<file path="config.mk">
export PLATFORM = asap7
export DESIGN_NAME = intc_flat
export DESIGN_NICKNAME = d
export VERILOG_FILES = /design/src/rtl/intc_pkg.sv /design/src/rtl/intc_if.sv /design/src/rtl/intc_prio_enc.sv /design/src/rtl/intc.sv /design/src/flat_wrapper.sv
export SDC_FILE = /design/constraint.sdc
export NUM_CORES = 1
export LEC_CHECK = 0
export BUFFER_PORTS_ARGS = -buffer_cell BUFx4_ASAP7_75t_R
export CORE_MARGIN = 1
export CORE_UTILIZATION = 40
export CORNER = BC
export CTS_BUF_LIST = BUFx16f_ASAP7_75t_R
export CTS_CLUSTER_DIAMETER = 30
export CTS_CLUSTER_SIZE = 28
export DETAILED_ROUTE_END_ITERATION = 10
export REMOVE_ABC_BUFFERS = 1
export SETUP_SLACK_MARGIN = 2.0
export SYNTH_ARGS = -nofsm -noshare
export SYNTH_HDL_FRONTEND = slang
export SYNTH_SLANG_ARGS = --single-unit
export TNS_END_PERCENT = 100
</file>
<file path="constraint.sdc">
# times in ps, capacitances in fF
create_clock -name clk -period 230 [get_ports clk]
set_input_delay 23 -clock clk [delete_from_list [all_inputs] [get_ports clk]]
set_output_delay 23 -clock clk [all_outputs]
set_load 3 [all_outputs]
</file>
<file path="src/rtl/intc_pkg.sv">
// intc_pkg: shared types for the interrupt controller.
// Holds NUM_IRQ, the FSM state enum and the one-hot priority select.
package intc_pkg;

    localparam int NUM_IRQ = 4;

    typedef enum logic [1:0] {
        IDLE,
        ACTIVE,
        SERVICE
    } state_t;

    // Lowest set bit of req as a one-hot vector; zero in, zero out.
    function automatic logic [NUM_IRQ-1:0] prio_sel(
        input logic [NUM_IRQ-1:0] req
    );
        logic [NUM_IRQ-1:0] g;
        g = '0;
        for (int i = NUM_IRQ - 1; i >= 0; i--) begin
            if (req[i]) begin
                g    = '0;
                g[i] = 1'b1;
            end
        end
        return g;
    endfunction

endpackage

</file>
<file path="src/rtl/intc_if.sv">
// intc_if: CPU/peripheral side signals of the interrupt controller.
// master: irq, fin_interrup (+ mask_we, mask_data with INTC_MASK_EN)
// drive; slave: interrup, p_entrada, pending drive.
interface intc_if;
    import intc_pkg::*;

    logic [NUM_IRQ-1:0] irq;
    logic               fin_interrup;
`ifdef INTC_MASK_EN
    logic               mask_we;
    logic [NUM_IRQ-1:0] mask_data;
`endif
    logic               interrup;
    logic [NUM_IRQ-1:0] p_entrada;
    logic [NUM_IRQ-1:0] pending;

`ifdef INTC_MASK_EN
    modport master (
        output irq, fin_interrup, mask_we, mask_data,
        input  interrup, p_entrada, pending
    );
    modport slave (
        input  irq, fin_interrup, mask_we, mask_data,
        output interrup, p_entrada, pending
    );
`else
    modport master (
        output irq, fin_interrup,
        input  interrup, p_entrada, pending
    );
    modport slave (
        input  irq, fin_interrup,
        output interrup, p_entrada, pending
    );
`endif

endinterface

</file>
<file path="src/rtl/intc_prio_enc.sv">
// intc_prio_enc: combinational fixed-priority encoder.
// req -> gnt, lowest index wins, one-hot out, zero when req is zero.
module intc_prio_enc
    import intc_pkg::*;
(
    input  logic [NUM_IRQ-1:0] req,
    output logic [NUM_IRQ-1:0] gnt
);

    assign gnt = prio_sel(req);

endmodule

</file>
<file path="src/rtl/intc.sv">
// intc: 4-line edge-triggered interrupt controller, one service at a time.
// Ports: clk, reset (sync, active high), bus (intc_if.slave).
// INTC_MASK_EN adds a writable mask register; otherwise mask is 0.
module intc
    import intc_pkg::*;
(
    input  logic   clk,
    input  logic   reset,
    intc_if.slave  bus
);

    state_t             state_q, state_d;
    logic [NUM_IRQ-1:0] irq_q;
    logic [NUM_IRQ-1:0] pend_q;
    logic [NUM_IRQ-1:0] grant_q, grant_d;
    logic [NUM_IRQ-1:0] mask;
    logic [NUM_IRQ-1:0] rise;
    logic [NUM_IRQ-1:0] clr;
    logic [NUM_IRQ-1:0] elig;
    logic [NUM_IRQ-1:0] sel;

    assign rise = bus.irq & ~irq_q;
    assign elig = pend_q & ~mask;

    intc_prio_enc u_prio (
        .req (elig),
        .gnt (sel)
    );

`ifdef INTC_MASK_EN
    always_ff @(posedge clk) begin
        if (reset) begin
            mask <= '0;
        end else if (bus.mask_we) begin
            mask <= bus.mask_data;
        end
    end
`else
    assign mask = '0;
`endif

    // A new rise overrides the grant clear on the same edge.
    always_ff @(posedge clk) begin
        if (reset) begin
            irq_q  <= '0;
            pend_q <= '0;
        end else begin
            irq_q  <= bus.irq;
            pend_q <= (pend_q & ~clr) | rise;
        end
    end

    always_ff @(posedge clk) begin
        if (reset) begin
            state_q <= IDLE;
            grant_q <= '0;
        end else begin
            state_q <= state_d;
            grant_q <= grant_d;
        end
    end

    always_comb begin
        state_d       = state_q;
        grant_d       = grant_q;
        clr           = '0;
        bus.interrup  = 1'b0;
        bus.p_entrada = '0;
        unique case (state_q)
            IDLE: begin
                if (|elig) begin
                    state_d = ACTIVE;
                    grant_d = sel;
                end
            end
            ACTIVE: begin
                bus.interrup  = 1'b1;
                bus.p_entrada = grant_q;
                clr           = grant_q;
                state_d       = SERVICE;
            end
            SERVICE: begin
                bus.p_entrada = grant_q;
                if (bus.fin_interrup) begin
                    state_d = IDLE;
                end
            end
            default: state_d = IDLE;
        endcase
    end

    assign bus.pending = pend_q;

endmodule

</file>
<file path="src/flat_wrapper.sv">
// flat-port wrapper written by rule: the top's interface ports become plain ports
module intc_flat import intc_pkg::*;
  (clk, reset, bus_irq, bus_fin_interrup, bus_interrup, bus_p_entrada, bus_pending);
  intc_if bus_i ();
  input  logic clk;
  input  logic reset;
  input wire logic [$bits(bus_i.irq)-1:0] bus_irq;
  input wire logic [$bits(bus_i.fin_interrup)-1:0] bus_fin_interrup;
  output wire logic [$bits(bus_i.interrup)-1:0] bus_interrup;
  output wire logic [$bits(bus_i.p_entrada)-1:0] bus_p_entrada;
  output wire logic [$bits(bus_i.pending)-1:0] bus_pending;
  assign bus_i.irq = bus_irq;
  assign bus_i.fin_interrup = bus_fin_interrup;
  assign bus_interrup = bus_i.interrup;
  assign bus_p_entrada = bus_i.p_entrada;
  assign bus_pending = bus_i.pending;
  intc u_core (.clk(clk), .reset(reset), .bus(bus_i));
endmodule
</file>
==> summary.log, run 1 <==
qor: clocking.clock_buffers_created_by_tritoncts 3
qor: timing.worstMarginPinSlew 70.0 ps
qor: power_and_ir_drop.finalPower 325 uW
qor: detailed_routing.dr.pass1.iters 2
qor: timing.fin_worst_skew 1.08 ps
qor: clocking.cts.repair_timing.setup_buffer_count 0
qor: detailed_routing.drt_first_iter_violations 13
qor: placed_design.place.detailed.hpwl 110 um
qor: layout.antenna_diode_count 0
qor: logic_synthesis.yosysUniqueCellTypes 21
qor: die.initial_utilization 42.0%
qor: grt.gr-usage-all-layers 4.67%
qor: logic_synthesis.yosys_register_bits 14
qor: detailed_routing.detail_routed_net_length_per_standard_cell 1.30 um
qor: setup_path.critical_path.reg2reg.startpoint u_core.state_q[0]
qor: setup_path.worstReg2RegEnd u_core.grant_q[3]
qor: setup_path.reg2reg_slack 86 ps
qor: power_and_ir_drop.power.leakage 0.00754 uW
qor: run.maxCapViolCount 0
qor: status.outcome finished clean
qor: setup_path.path_max_fanout 10
qor: detailed_routing.m3_wirelength 61 um
qor: timing.timing_max_transition_violations_final 0
qor: timing.post-route-period-util 80.2%
qor: clocking.cts_repair_resize_count 0
qor: timing.min_period 184 ps
qor: clocking.ctsLongestPathBuffers 2
qor: setup_path.worst_path_required 207 ps
qor: clocking.h-tree-depth 1
qor: setup_path.worstSetupEndpointType output pin
qor: placed_design.finalWeightedCongestion 0.479
qor: placed_design.placement.io_buffers 15
qor: setup_path.setup.worst_path.class flip-flop to output pin
qor: detailed_routing.drt-total-wl 148 um
qor: timing.finalSetupViolations 0
qor: detailed_routing.via_density_per_instance 5.12
qor: die.core-area 21.8 sq um
qor: logic_synthesis.syn-mean-instance-area 0.143 sq um
qor: setup_path.timing.critical_path.from u_core.state_q[0]
qor: clocking.cts-root-buf BUFx16f_ASAP7_75t_R
qor: layout.mostFrequentLayoutCell BUFx4_ASAP7_75t_R
qor: logic_synthesis.synth_sequential_area_ratio 44.5%
qor: logic_synthesis.yosysTopAreaCellShare 44.5%
qor: clocking.clkSinkCount 14
qor: min_path.hold-path-cell-count 2
qor: setup_path.cp-endpoint bus_p_entrada[0]
qor: die.floorplan.die_area 46.1 sq um
qor: timing.number_of_hold_slack_violations_in_the_final_timing_report 0
qor: logic_synthesis.synth_area_leader_cell DFFHQNx1_ASAP7_75t_R
qor: grt.vias_in_the_first_global_route 551
qor: timing.fin_worst_hold_slack 7.95 ps
qor: logic_synthesis.synthTopCellsByArea DFFHQNx1_ASAP7_75t_R, OA31x2_ASAP7_75t_R, AND2x2_ASAP7_75t_R, NOR2x1_ASAP7_75t_R, OA21x2_ASAP7_75t_R
qor: die.die_width 6.79 um
qor: layout.design.final.nets 88
qor: clocking.cts_tree built
qor: setup_path.reg2regPathDepth 3
qor: grt.grt_overflow 0
qor: power_and_ir_drop.vdd.ir_drop.worst 0.00927 V
qor: die.floorplan.io_pins 16
qor: clocking.clk-insertion-delay-late 28 ps
qor: detailed_routing.route.layer.m2.wl 62 um
qor: layout.layout-drive-gt1-share 53.8%
qor: detailed_routing.postRouteAntennaNets 0
qor: layout.final_cells 114
qor: grt.grt_start_max_net_pins 14
qor: timing.clock.fmax 5420 MHz
qor: grt.wire_length_of_the_first_global_routing_pass 247 um
qor: setup_path.critPathArrivalTime 161 ps
qor: detailed_routing.m4RoutedLength 15 um
qor: timing.unrepaired_setup_endpoints_after_global_routing no
qor: logic_synthesis.syn_area 9.17 sq um
qor: logic_synthesis.synthCells 64
qor: power_and_ir_drop.pwr_density_cell 26,200 nW/um^2
qor: min_path.hold_path_class input port to flip-flop
qor: die.fp.dieH 6.79 um
qor: detailed_routing.routed-via-count 584
qor: clocking.cts_hold_repair.buffers 0
qor: timing.timing.setup.tns 0 ps
qor: detailed_routing.drcViolationCount 0
qor: layout.most-common-layout-cells BUFx4_ASAP7_75t_R, DFFHQNx1_ASAP7_75t_R, INVx1_ASAP7_75t_R, AND2x2_ASAP7_75t_R, NOR2x1_ASAP7_75t_R
qor: logic_synthesis.yosys_warnings 1
qor: die.placementRows 17
qor: setup_path.critPathLaunchType flip-flop
qor: placed_design.placed_cell_count 110
qor: layout.syn2layout_area_growth 35.5%
qor: timing.relSlewSlack 78.1%
qor: clocking.clkTransAtPathRegs 7 ps
==> sequential cells by signal (all words and copies together) (netlist names) <==
name                flops
u_core.bus.pending      4
u_core.state_q          2
u_core.irq_q            4
u_core.grant_q          4
==> how the worst min path moves through the flow <==
stage / end / slack [ps] / startpoint
after detailed placement: u_core.grant_q[1] / 37 / reset
after global placement: u_core.grant_q[1] / 38 / reset
after floorplan: u_core.grant_q[1] / 18 / reset
after CTS: u_core.grant_q[1] / 8 / reset
after global routing: u_core.grant_q[1] / 8 / reset
final: u_core.grant_q[1] / 8 / reset
==> critical path, stage by stage (launching register included) <==
cell                  delay, ps
DFFHQNx1_ASAP7_75t_R         64
XNOR2x2_ASAP7_75t_R          40
NOR2x1_ASAP7_75t_R            9
BUFx4_ASAP7_75t_R            20
==> layer usage <==
| layer | GRT usage [%] | share of wire, % | vias to the layer above |
|---|---|---|---|
| M5 | 2.56 | 5.4 | 0 |
| M4 | 3.46 | 10 | 13 |
| M3 | 7.85 | 41 | 27 |
| M1 | - | - | 245 |
| M7 | 0 | 0 | - |
| M6 | 0 | 0 | 0 |
| M2 | 9.40 | 42 | 299 |
==> synthesized netlist by cell type, drive strengths merged <==
| cell | count |
|---|---|
| INV | 9 |
| NOR2 | 7 |
| OA31 | 5 |
| AO21 | 2 |
| AND4 | 1 |
| OR4 | 1 |
| AO33 | 1 |
| AO32 | 2 |
| DFFHQN | 14 |
| AOI21 | 1 |
| BUF | 3 |
| OA21 | 5 |
| NAND2 | 1 |
| AND3 | 2 |
| AND2 | 9 |
| XNOR2 | 1 |
==> logic make-up (layout without fill, tap and decap cells) <==
logic type | Yosys count | in the layout | share of synthesized area (%)
buffers and inverters | 12 | 28 | 7.63
AO/OA/AOI/OAI | 16 | 16 | 25.1
AND/OR/NAND/NOR | 21 | 21 | 21.0
XOR/XNOR | 1 | 1 | 1.75
flip-flops | 14 | 14 | 44.5
==> per-stage QoR <==
step / util [%] / area (sq um) / setup slack, ps
2_1_floorplan: - / 8.88 / 89.5
3_3_place_gp: 52.3 / 11.4 / 76.3
6_report: 57.0 / 12.4 / 45.6
3_5_place_dp: 52.3 / 11.4 / 74.5
4_1_cts: 57.0 / 12.4 / 45.4
5_1_grt: 57.0 / 12.4 / 41.7
==> final cells by class <==
cell class	instances	area [sq um]
flip-flops and latches	14	4.08
clock inverters	1	0.0583
repair buffers	15	1.53
clock buffers	3	0.962
inverters	9	0.408
multi-input cells	38	4.39
fillers	121	9.39
well taps	34	0.991
==> power breakdown <==
part           switching [uW]  total (uW)  internal, uW
logic                    22.9        52.2          29.2
clock network            41.7         162           120
registers                9.64         111           102
total                    74.3         325           251
Note: power is estimated with default switching activity, not from simulation.
==> run 2: changes to the inputs <==
Clock period 230 ps to 170 ps, I/O delays scaled along.
==> summary.log, run 2 (same netlist as run 1, synthesis figures left out) <==
qor: status.outcome finished clean [unchanged]
qor: power_and_ir_drop.netSwitchingFraction 22.8% [about the same]
qor: detailed_routing.postRouteAntennaNets 0 [unchanged]
qor: die.floorplan.io_pins 16 [unchanged]
qor: setup_path.crit_path_max_incr_delay 53 ps [was 64 ps]
qor: power_and_ir_drop.clockPowerShare 49.4% [was 49.7%]
qor: clocking.clkSinkCount 14 [unchanged]
qor: layout.design.final.nets 90 [was 88]
qor: grt.grt_overflow 0 [unchanged]
qor: layout.mostFrequentLayoutCell BUFx4_ASAP7_75t_R [unchanged]
qor: setup_path.critPathLaunchType flip-flop [unchanged]
qor: placed_design.placement.io_buffers 15 [unchanged]
qor: die.placementRows 17 [unchanged]
qor: setup_path.setup.worst_path.class flip-flop to output pin [unchanged]
qor: die.initial_utilization 42.0% [unchanged]
qor: layout.most-common-layout-cells BUFx4_ASAP7_75t_R, DFFHQNx1_ASAP7_75t_R, INVx1_ASAP7_75t_R, AND2x2_ASAP7_75t_R, NOR2x1_ASAP7_75t_R [unchanged]
qor: timing.timing_max_transition_violations_final 0 [unchanged]
qor: layout.layout-drive-gt1-share 54.9% [was 53.8%]
qor: timing.relSlewSlack 86.3% [was 78.1%]
qor: setup_path.critPathArrivalTime 146 ps [was 161 ps]
qor: timing.unrepaired_setup_endpoints_after_global_routing no [unchanged]
qor: die.core-area 21.8 sq um [unchanged]
qor: timing.min_period 163 ps
qor: power_and_ir_drop.p_int 342 uW [was 251 uW]
qor: placed_design.finalWeightedCongestion 0.483 [was 0.479]
qor: die.fp.dieH 6.79 um [unchanged]
qor: clocking.clkTransAtPathRegs 7 ps [about the same]
qor: setup_path.reg2reg_slack 40 ps [was 86 ps]
qor: clocking.h-tree-depth 1 [unchanged]
qor: timing.number_of_hold_slack_violations_in_the_final_timing_report 0 [unchanged]
qor: die.die_width 6.79 um [unchanged]
qor: grt.vias_in_the_first_global_route 596 [was 551]
qor: grt.grt_start_max_net_pins 13 [was 14]
qor: clocking.cts_hold_repair.buffers 0 [unchanged]
qor: layout.antenna_diode_count 0 [unchanged]
qor: timing.fin_worst_skew 1.06 ps [was 1.08 ps]
qor: setup_path.crit_path_cell_trace XNOR2x2, NOR2x1, BUFx4 [unchanged]
qor: setup_path.worstPathBufferInverterCount 1 [unchanged]
qor: detailed_routing.drt-total-wl 156 um [was 148 um]
qor: run.maxCapViolCount 0 [unchanged]
qor: detailed_routing.dr.pass1.iters 2 [unchanged]
qor: grt.wire_length_of_the_first_global_routing_pass 255 um [was 247 um]
qor: placed_design.dpl_cell_area 11.6 sq um [was 11.4 sq um]
qor: detailed_routing.drt_first_iter_violations 10 [was 13]
qor: clocking.cts-root-buf BUFx16f_ASAP7_75t_R [unchanged]
qor: timing.post-route-period-util 96.2%
qor: timing.timing.setup.tns 0 ps [unchanged]
qor: grt.gr-usage-all-layers 4.81% [was 4.67%]
qor: power_and_ir_drop.p_sw 101 uW [was 74.3 uW]
qor: power_and_ir_drop.power.leakage 0.00770 uW [was 0.00754 uW]
qor: timing.finalSetupViolations 0 [unchanged]
qor: die.floorplan.die_area 46.1 sq um [unchanged]
qor: clocking.ctsLongestPathBuffers 2 [unchanged]
qor: clocking.cts_tree built [unchanged]
qor: setup_path.worstSetupEndpointType output pin [unchanged]
qor: placed_design.place.detailed.hpwl 124 um [was 110 um]
qor: setup_path.worst_path_required 153 ps [was 207 ps]
qor: timing.clock.fmax 6120 MHz
qor: power_and_ir_drop.pwr_density_cell 35,100 nW/um^2 [was 26,200 nW/um^2]
qor: power_and_ir_drop.sequentialPowerShare 33.6% [was 34.2%]
qor: clocking.cts.repair_timing.setup_buffer_count 0 [unchanged]
qor: detailed_routing.routed-via-count 609 [was 584]
qor: power_and_ir_drop.share_comb_of_total_power 17.0% [was 16.0%]
qor: setup_path.critPathSlowestCell DFFHQNx1_ASAP7_75t_R [unchanged]
qor: detailed_routing.drcViolationCount 0 [unchanged]
qor: timing.worstMarginPinSlew 43.9 ps [was 70.0 ps]
qor: layout.syn2layout_area_growth 37.4% [was 35.5%]
qor: detailed_routing.via_density_per_instance 5.25 [was 5.12]
qor: setup_path.path_delay_family flip-flops [unchanged]
qor: clocking.cts_repair_resize_count 0 [unchanged]
qor: detailed_routing.detail_routed_net_length_per_standard_cell 1.34 um [was 1.30 um]
qor: layout.layout.cell_area.non_filler 12.6 sq um [was 12.4 sq um]
qor: clocking.clk-insertion-delay-late 28 ps [about the same]
qor: min_path.hold_path_class input port to flip-flop [unchanged]
qor: setup_path.path_max_fanout 6 [was 10]
qor: clocking.clock_buffers_created_by_tritoncts 3 [unchanged]
qor: power_and_ir_drop.vdd.ir_drop.worst 0.0120 V [was 0.00927 V]
## run 2: path summary, 6_finish.rpt
path,cells after the start,startpoint,to
worst max-delay path,3,u_core.state_q[0],bus_p_entrada[2]
worst max register to register,3,u_core.state_q[1],u_core.grant_q[3]
worst min-delay path,2,reset,u_core.grant_q[1]
worst min register to register,1,u_core.bus.pending[2],u_core.grant_q[3]
## run 2: layout make-up
cell class,instances,area [sq um]
multi-input cells,38,4.39
well taps,34,0.991
fillers,134,9.21
inverters,9,0.408
flip-flops and latches,14,4.08
clock buffers,3,0.962
repair buffers,17,1.71
clock inverters,1,0.0583
## run 2: stage by stage
| stage | worst slack (ps) | instances | utilization [%] | hold slack, ps | total power (uW) |
|---|---|---|---|---|---|
| 2_1_floorplan | 29.5 | 61 | - | 11.7 | 203 |
| 3_3_place_gp | 37.2 | 112 | 53.1 | 31.3 | 226 |
| 3_5_place_dp | 35.5 | 112 | 53.1 | 31.8 | 226 |
| 4_1_cts | 5.51 | 116 | 57.8 | 2.46 | 445 |
| 5_1_grt | 3.04 | 116 | 57.8 | 2.48 | 452 |
| 6_report | 6.52 | 116 | 57.8 | 2.82 | 443 |
## run 2: power by group through the flow
stage	sequential, uW	clock [uW]	combinational [uW]
6_report	149	219	75.1
5_1_grt	150	225	77.9
4_1_cts	149	221	75.7
3_5_place_dp	151	0	75.4
3_3_place_gp	151	0	75.2
2_1_floorplan	151	0	51.4
## run 2: per-layer routing
metal  share of wire, %  up-vias  track usage (%)  wire length [um]
M1                    -      249                -                 -
M2                   43      316             10.6                67
M3                   43       31             7.93                67
M4                  7.7       13             2.41                12
M5                  5.1        0             2.96                 8
M6                    0        0                0                 0
M7                    0        -                0                 0
==> run 3: changes to the inputs <==
Settings changed: REMOVE_ABC_BUFFERS 1 to not set, SYNTH_HIERARCHICAL set to 1, SYNTH_MINIMUM_KEEP_SIZE set to 0.
Clock period 170 ps to 180 ps, I/O delays scaled along.
==> summary.log, run 3 <==
qor: detailed_routing.dr.pass1.iters 2 [unchanged]
qor: placed_design.place_ws 47.9 ps [was 35.5 ps]
qor: timing.min_period 160 ps
qor: die.placementRows 17 [unchanged]
qor: logic_synthesis.yosys_warnings 34 [was 1]
qor: logic_synthesis.yosys_register_bits 14 [unchanged]
qor: die.initial_utilization 42.4% [was 42.0%]
qor: logic_synthesis.synthTopCellsByArea DFFHQNx1_ASAP7_75t_R, AND2x2_ASAP7_75t_R, OA31x2_ASAP7_75t_R, NOR2x1_ASAP7_75t_R, OA21x2_ASAP7_75t_R [was DFFHQNx1_ASAP7_75t_R, OA31x2_ASAP7_75t_R, AND2x2_ASAP7_75t_R, NOR2x1_ASAP7_75t_R, OA21x2_ASAP7_75t_R]
qor: clocking.cts_hold_repair.buffers 0 [unchanged]
qor: setup_path.critPathLaunchType flip-flop [unchanged]
qor: detailed_routing.postRouteAntennaNets 0 [unchanged]
qor: timing.setup_slack 19.7 ps [was 6.52 ps]
qor: layout.layout.area.seq 4.08 sq um [unchanged]
qor: logic_synthesis.yosysMostFrequentCell DFFHQNx1_ASAP7_75t_R [unchanged]
qor: clocking.cts_repair_resize_count 0 [unchanged]
qor: setup_path.path_max_fanout 6 [unchanged]
qor: timing.relSlewSlack 81.5% [was 86.3%]
qor: detailed_routing.route.layer.m2.wl 58 um [was 67 um]
qor: clocking.cts_tree built [unchanged]
qor: detailed_routing.drt_first_iter_violations 2 [was 10]
qor: logic_synthesis.synth_sequential_area_ratio 43.6% [was 44.5%]
qor: logic_synthesis.synth.net_count 73
qor: placed_design.placed_cell_count 113 [was 112]
qor: min_path.hold_path_class input port to flip-flop [unchanged]
qor: grt.gr-usage-all-layers 4.31% [was 4.81%]
qor: die.floorplan.io_pins 16 [unchanged]
qor: setup_path.path_delay_family buffers and inverters [was flip-flops]
qor: layout.multi_input_area 4.59 sq um [was 4.39 sq um]
qor: setup_path.reg2reg_slack 50 ps [was 40 ps]
qor: setup_path.critPathSlowestCell DFFHQNx1_ASAP7_75t_R [unchanged]
qor: setup_path.worstSetupEndpointType output pin [unchanged]
qor: logic_synthesis.synth_top_cells_by_count DFFHQNx1_ASAP7_75t_R, AND2x2_ASAP7_75t_R, INVx1_ASAP7_75t_R, NOR2x1_ASAP7_75t_R, OA21x2_ASAP7_75t_R [was DFFHQNx1_ASAP7_75t_R, AND2x2_ASAP7_75t_R, INVx1_ASAP7_75t_R, NOR2x1_ASAP7_75t_R]
qor: logic_synthesis.syn-mean-instance-area 0.142 sq um [was 0.143 sq um]
qor: timing.timing.setup.tns 0 ps [unchanged]
qor: timing.fin_worst_skew 0.940 ps [was 1.06 ps]
qor: min_path.hold-path-cell-count 2 [unchanged]
qor: power_and_ir_drop.pwr_density_cell 34,800 nW/um^2 [was 35,100 nW/um^2]
qor: logic_synthesis.yosys_most_used_dff DFFHQNx1_ASAP7_75t_R [unchanged]
qor: detailed_routing.m4RoutedLength 14 um [was 12 um]
qor: setup_path.crit_path_cell_trace INVx1, NOR2x1, BUFx4 [was XNOR2x2, NOR2x1, BUFx4]
qor: logic_synthesis.synthCells 66 [was 64]
qor: setup_path.crit_path_max_incr_delay 45 ps [was 53 ps]
qor: layout.syn2layout_area_growth 35.1% [was 37.4%]
qor: timing.timing_max_transition_violations_final 0 [unchanged]
qor: detailed_routing.m3_wirelength 64 um [was 67 um]
qor: logic_synthesis.syn_area 9.36 sq um [was 9.17 sq um]
qor: detailed_routing.drcViolationCount 0 [unchanged]
qor: min_path.timing.hold.worst_endpoint u_core/state_q[0] [was u_core.grant_q[1]]
qor: die.floorplan.die_area 46.7 sq um [was 46.1 sq um]
qor: die.fp.dieH 6.84 um [was 6.79 um]
qor: timing.unrepaired_setup_endpoints_after_global_routing no [unchanged]
qor: logic_synthesis.async_flop_share 0% [unchanged]
qor: setup_path.reg2regPathDepth 3 [unchanged]
qor: setup_path.critical_path.reg2reg.startpoint u_core/state_q[1] [was u_core.state_q[1]]
qor: placed_design.placement.io_buffers 15 [unchanged]
qor: layout.mostFrequentLayoutCell BUFx4_ASAP7_75t_R [unchanged]
qor: detailed_routing.detail_routed_net_length_per_standard_cell 1.25 um [was 1.34 um]
qor: clocking.clk-insertion-delay-late 27 ps [was 28 ps]
qor: timing.post-route-period-util 89.1%
qor: clocking.clock_buffers_created_by_tritoncts 3 [unchanged]
qor: timing.number_of_hold_slack_violations_in_the_final_timing_report 0 [unchanged]
qor: setup_path.critPathArrivalTime 142 ps [was 146 ps]
qor: logic_synthesis.yosysTopAreaCellShare 43.6% [was 44.5%]
qor: min_path.hold_start reset [unchanged]
qor: power_and_ir_drop.power.leakage 0.00796 uW [was 0.00770 uW]
qor: die.core-area 22.1 sq um [was 21.8 sq um]
qor: layout.design.final.nets 91 [was 90]
qor: grt.grt_start_max_net_pins 14 [was 13]
qor: clocking.cts-root-buf BUFx16f_ASAP7_75t_R [unchanged]
qor: logic_synthesis.synth_area_leader_cell DFFHQNx1_ASAP7_75t_R [unchanged]
qor: placed_design.finalWeightedCongestion 0.477 [was 0.483]
qor: layout.final_cells 116 [unchanged]
qor: clocking.clkSinkCount 14 [unchanged]
qor: grt.vias_in_the_first_global_route 567 [was 596]
qor: timing.worstMarginPinSlew 59.3 ps [was 43.9 ps]
qor: detailed_routing.routed-via-count 580 [was 609]
qor: grt.wire_length_of_the_first_global_routing_pass 238 um [was 255 um]
qor: grt.grt_overflow 0 [unchanged]
qor: timing.fin_worst_hold_slack 3.20 ps [was 2.82 ps]
qor: layout.layout-drive-gt1-share 57.3% [was 54.9%]
qor: clocking.ctsLongestPathBuffers 2 [unchanged]
qor: logic_synthesis.yosysUniqueCellTypes 16 [was 21]
qor: placed_design.place.detailed.hpwl 115 um [was 124 um]
qor: layout.most-common-layout-cells BUFx4_ASAP7_75t_R, DFFHQNx1_ASAP7_75t_R, AND2x2_ASAP7_75t_R [was BUFx4_ASAP7_75t_R, DFFHQNx1_ASAP7_75t_R, INVx1_ASAP7_75t_R, AND2x2_ASAP7_75t_R, NOR2x1_ASAP7_75t_R]
qor: setup_path.setup.worst_path.class flip-flop to output pin [unchanged]
qor: setup_path.worstReg2RegEnd u_core/bus.pending[1] [was u_core.grant_q[3]]
qor: layout.antenna_diode_count 0 [unchanged]
qor: layout.nFillCells 125 [was 134]
qor: clocking.h-tree-depth 1 [unchanged]
qor: clocking.cts.repair_timing.setup_buffer_count 0 [unchanged]
qor: detailed_routing.drt-total-wl 145 um [was 156 um]
qor: timing.clock.fmax 6240 MHz
qor: status.outcome finished clean [unchanged]
qor: setup_path.worstPathBufferInverterCount 2 [was 1]
qor: power_and_ir_drop.vdd.ir_drop.worst 0.0113 V [was 0.0120 V]
qor: setup_path.worst_path_required 162 ps [was 153 ps]
qor: die.die_width 6.84 um [was 6.79 um]
qor: clocking.clkTransAtPathRegs 7 ps [about the same]
qor: timing.finalSetupViolations 0 [unchanged]
qor: run.maxCapViolCount 0 [unchanged]
qor: detailed_routing.via_density_per_instance 5.00 [was 5.25]
-- run 3: metrics by stage --
| step | area [sq um] | utilization (%) | total power (uW) |
|---|---|---|---|
| floorplan | 9.36 | - | 221 |
| global placement | 11.7 | 52.9 | 242 |
| detailed placement | 11.7 | 52.9 | 242 |
| CTS | 12.6 | 57.3 | 443 |
| global route | 12.6 | 57.3 | 450 |
| finish | 12.6 | 57.3 | 441 |
-- run 3: routing by layer --
| layer | GRT usage, % | vias up | part of all wire [%] |
|---|---|---|---|
| M7 | 0 | - | 0 |
| M6 | 0 | 0 | 0 |
| M5 | 2.15 | 0 | 4.8 |
| M4 | 2.86 | 12 | 9.7 |
| M3 | 7.80 | 25 | 44 |
| M2 | 8.55 | 296 | 40 |
| M1 | - | 247 | - |
-- run 3: cell type report --
cell class,count,area share [%]
clock buffers,3,7.61
inverters,9,3.11
multi-input cells,40,36.3
flip-flops and latches,14,32.3
well taps,34,7.84
repair buffers,16,12.8
-- run 3: worst max path at each step --
stage                               start                    end  depth (start not counted)
global route            u_core/state_q[1]           bus_interrup                          3
detailed placement      u_core/state_q[1]  u_core/bus.pending[1]                          3
CTS                     u_core/state_q[1]           bus_interrup                          3
floorplan               u_core/state_q[1]  u_core/bus.pending[0]                          3
global placement    u_core/bus.pending[0]      u_core/grant_q[0]                          3
finish                  u_core/state_q[1]           bus_interrup                          3
-- run 3: cells by family after synthesis --
| group | count (synthesis) | synth area share, % |
|---|---|---|
| AND/OR/NAND/NOR | 22 | 22.6 |
| flip-flops | 14 | 43.6 |
| AO/OA/AOI/OAI | 17 | 24.8 |
| buffers and inverters | 12 | 7.32 |
| XOR/XNOR | 1 | 1.71 |
-- run 3: report_power, final --
part | internal [uW] | total (uW) | switching [uW]
Combinational | 49.5 | 90.9 | 41.3
Sequential | 135 | 149 | 13.4
Clock | 152 | 201 | 49.2
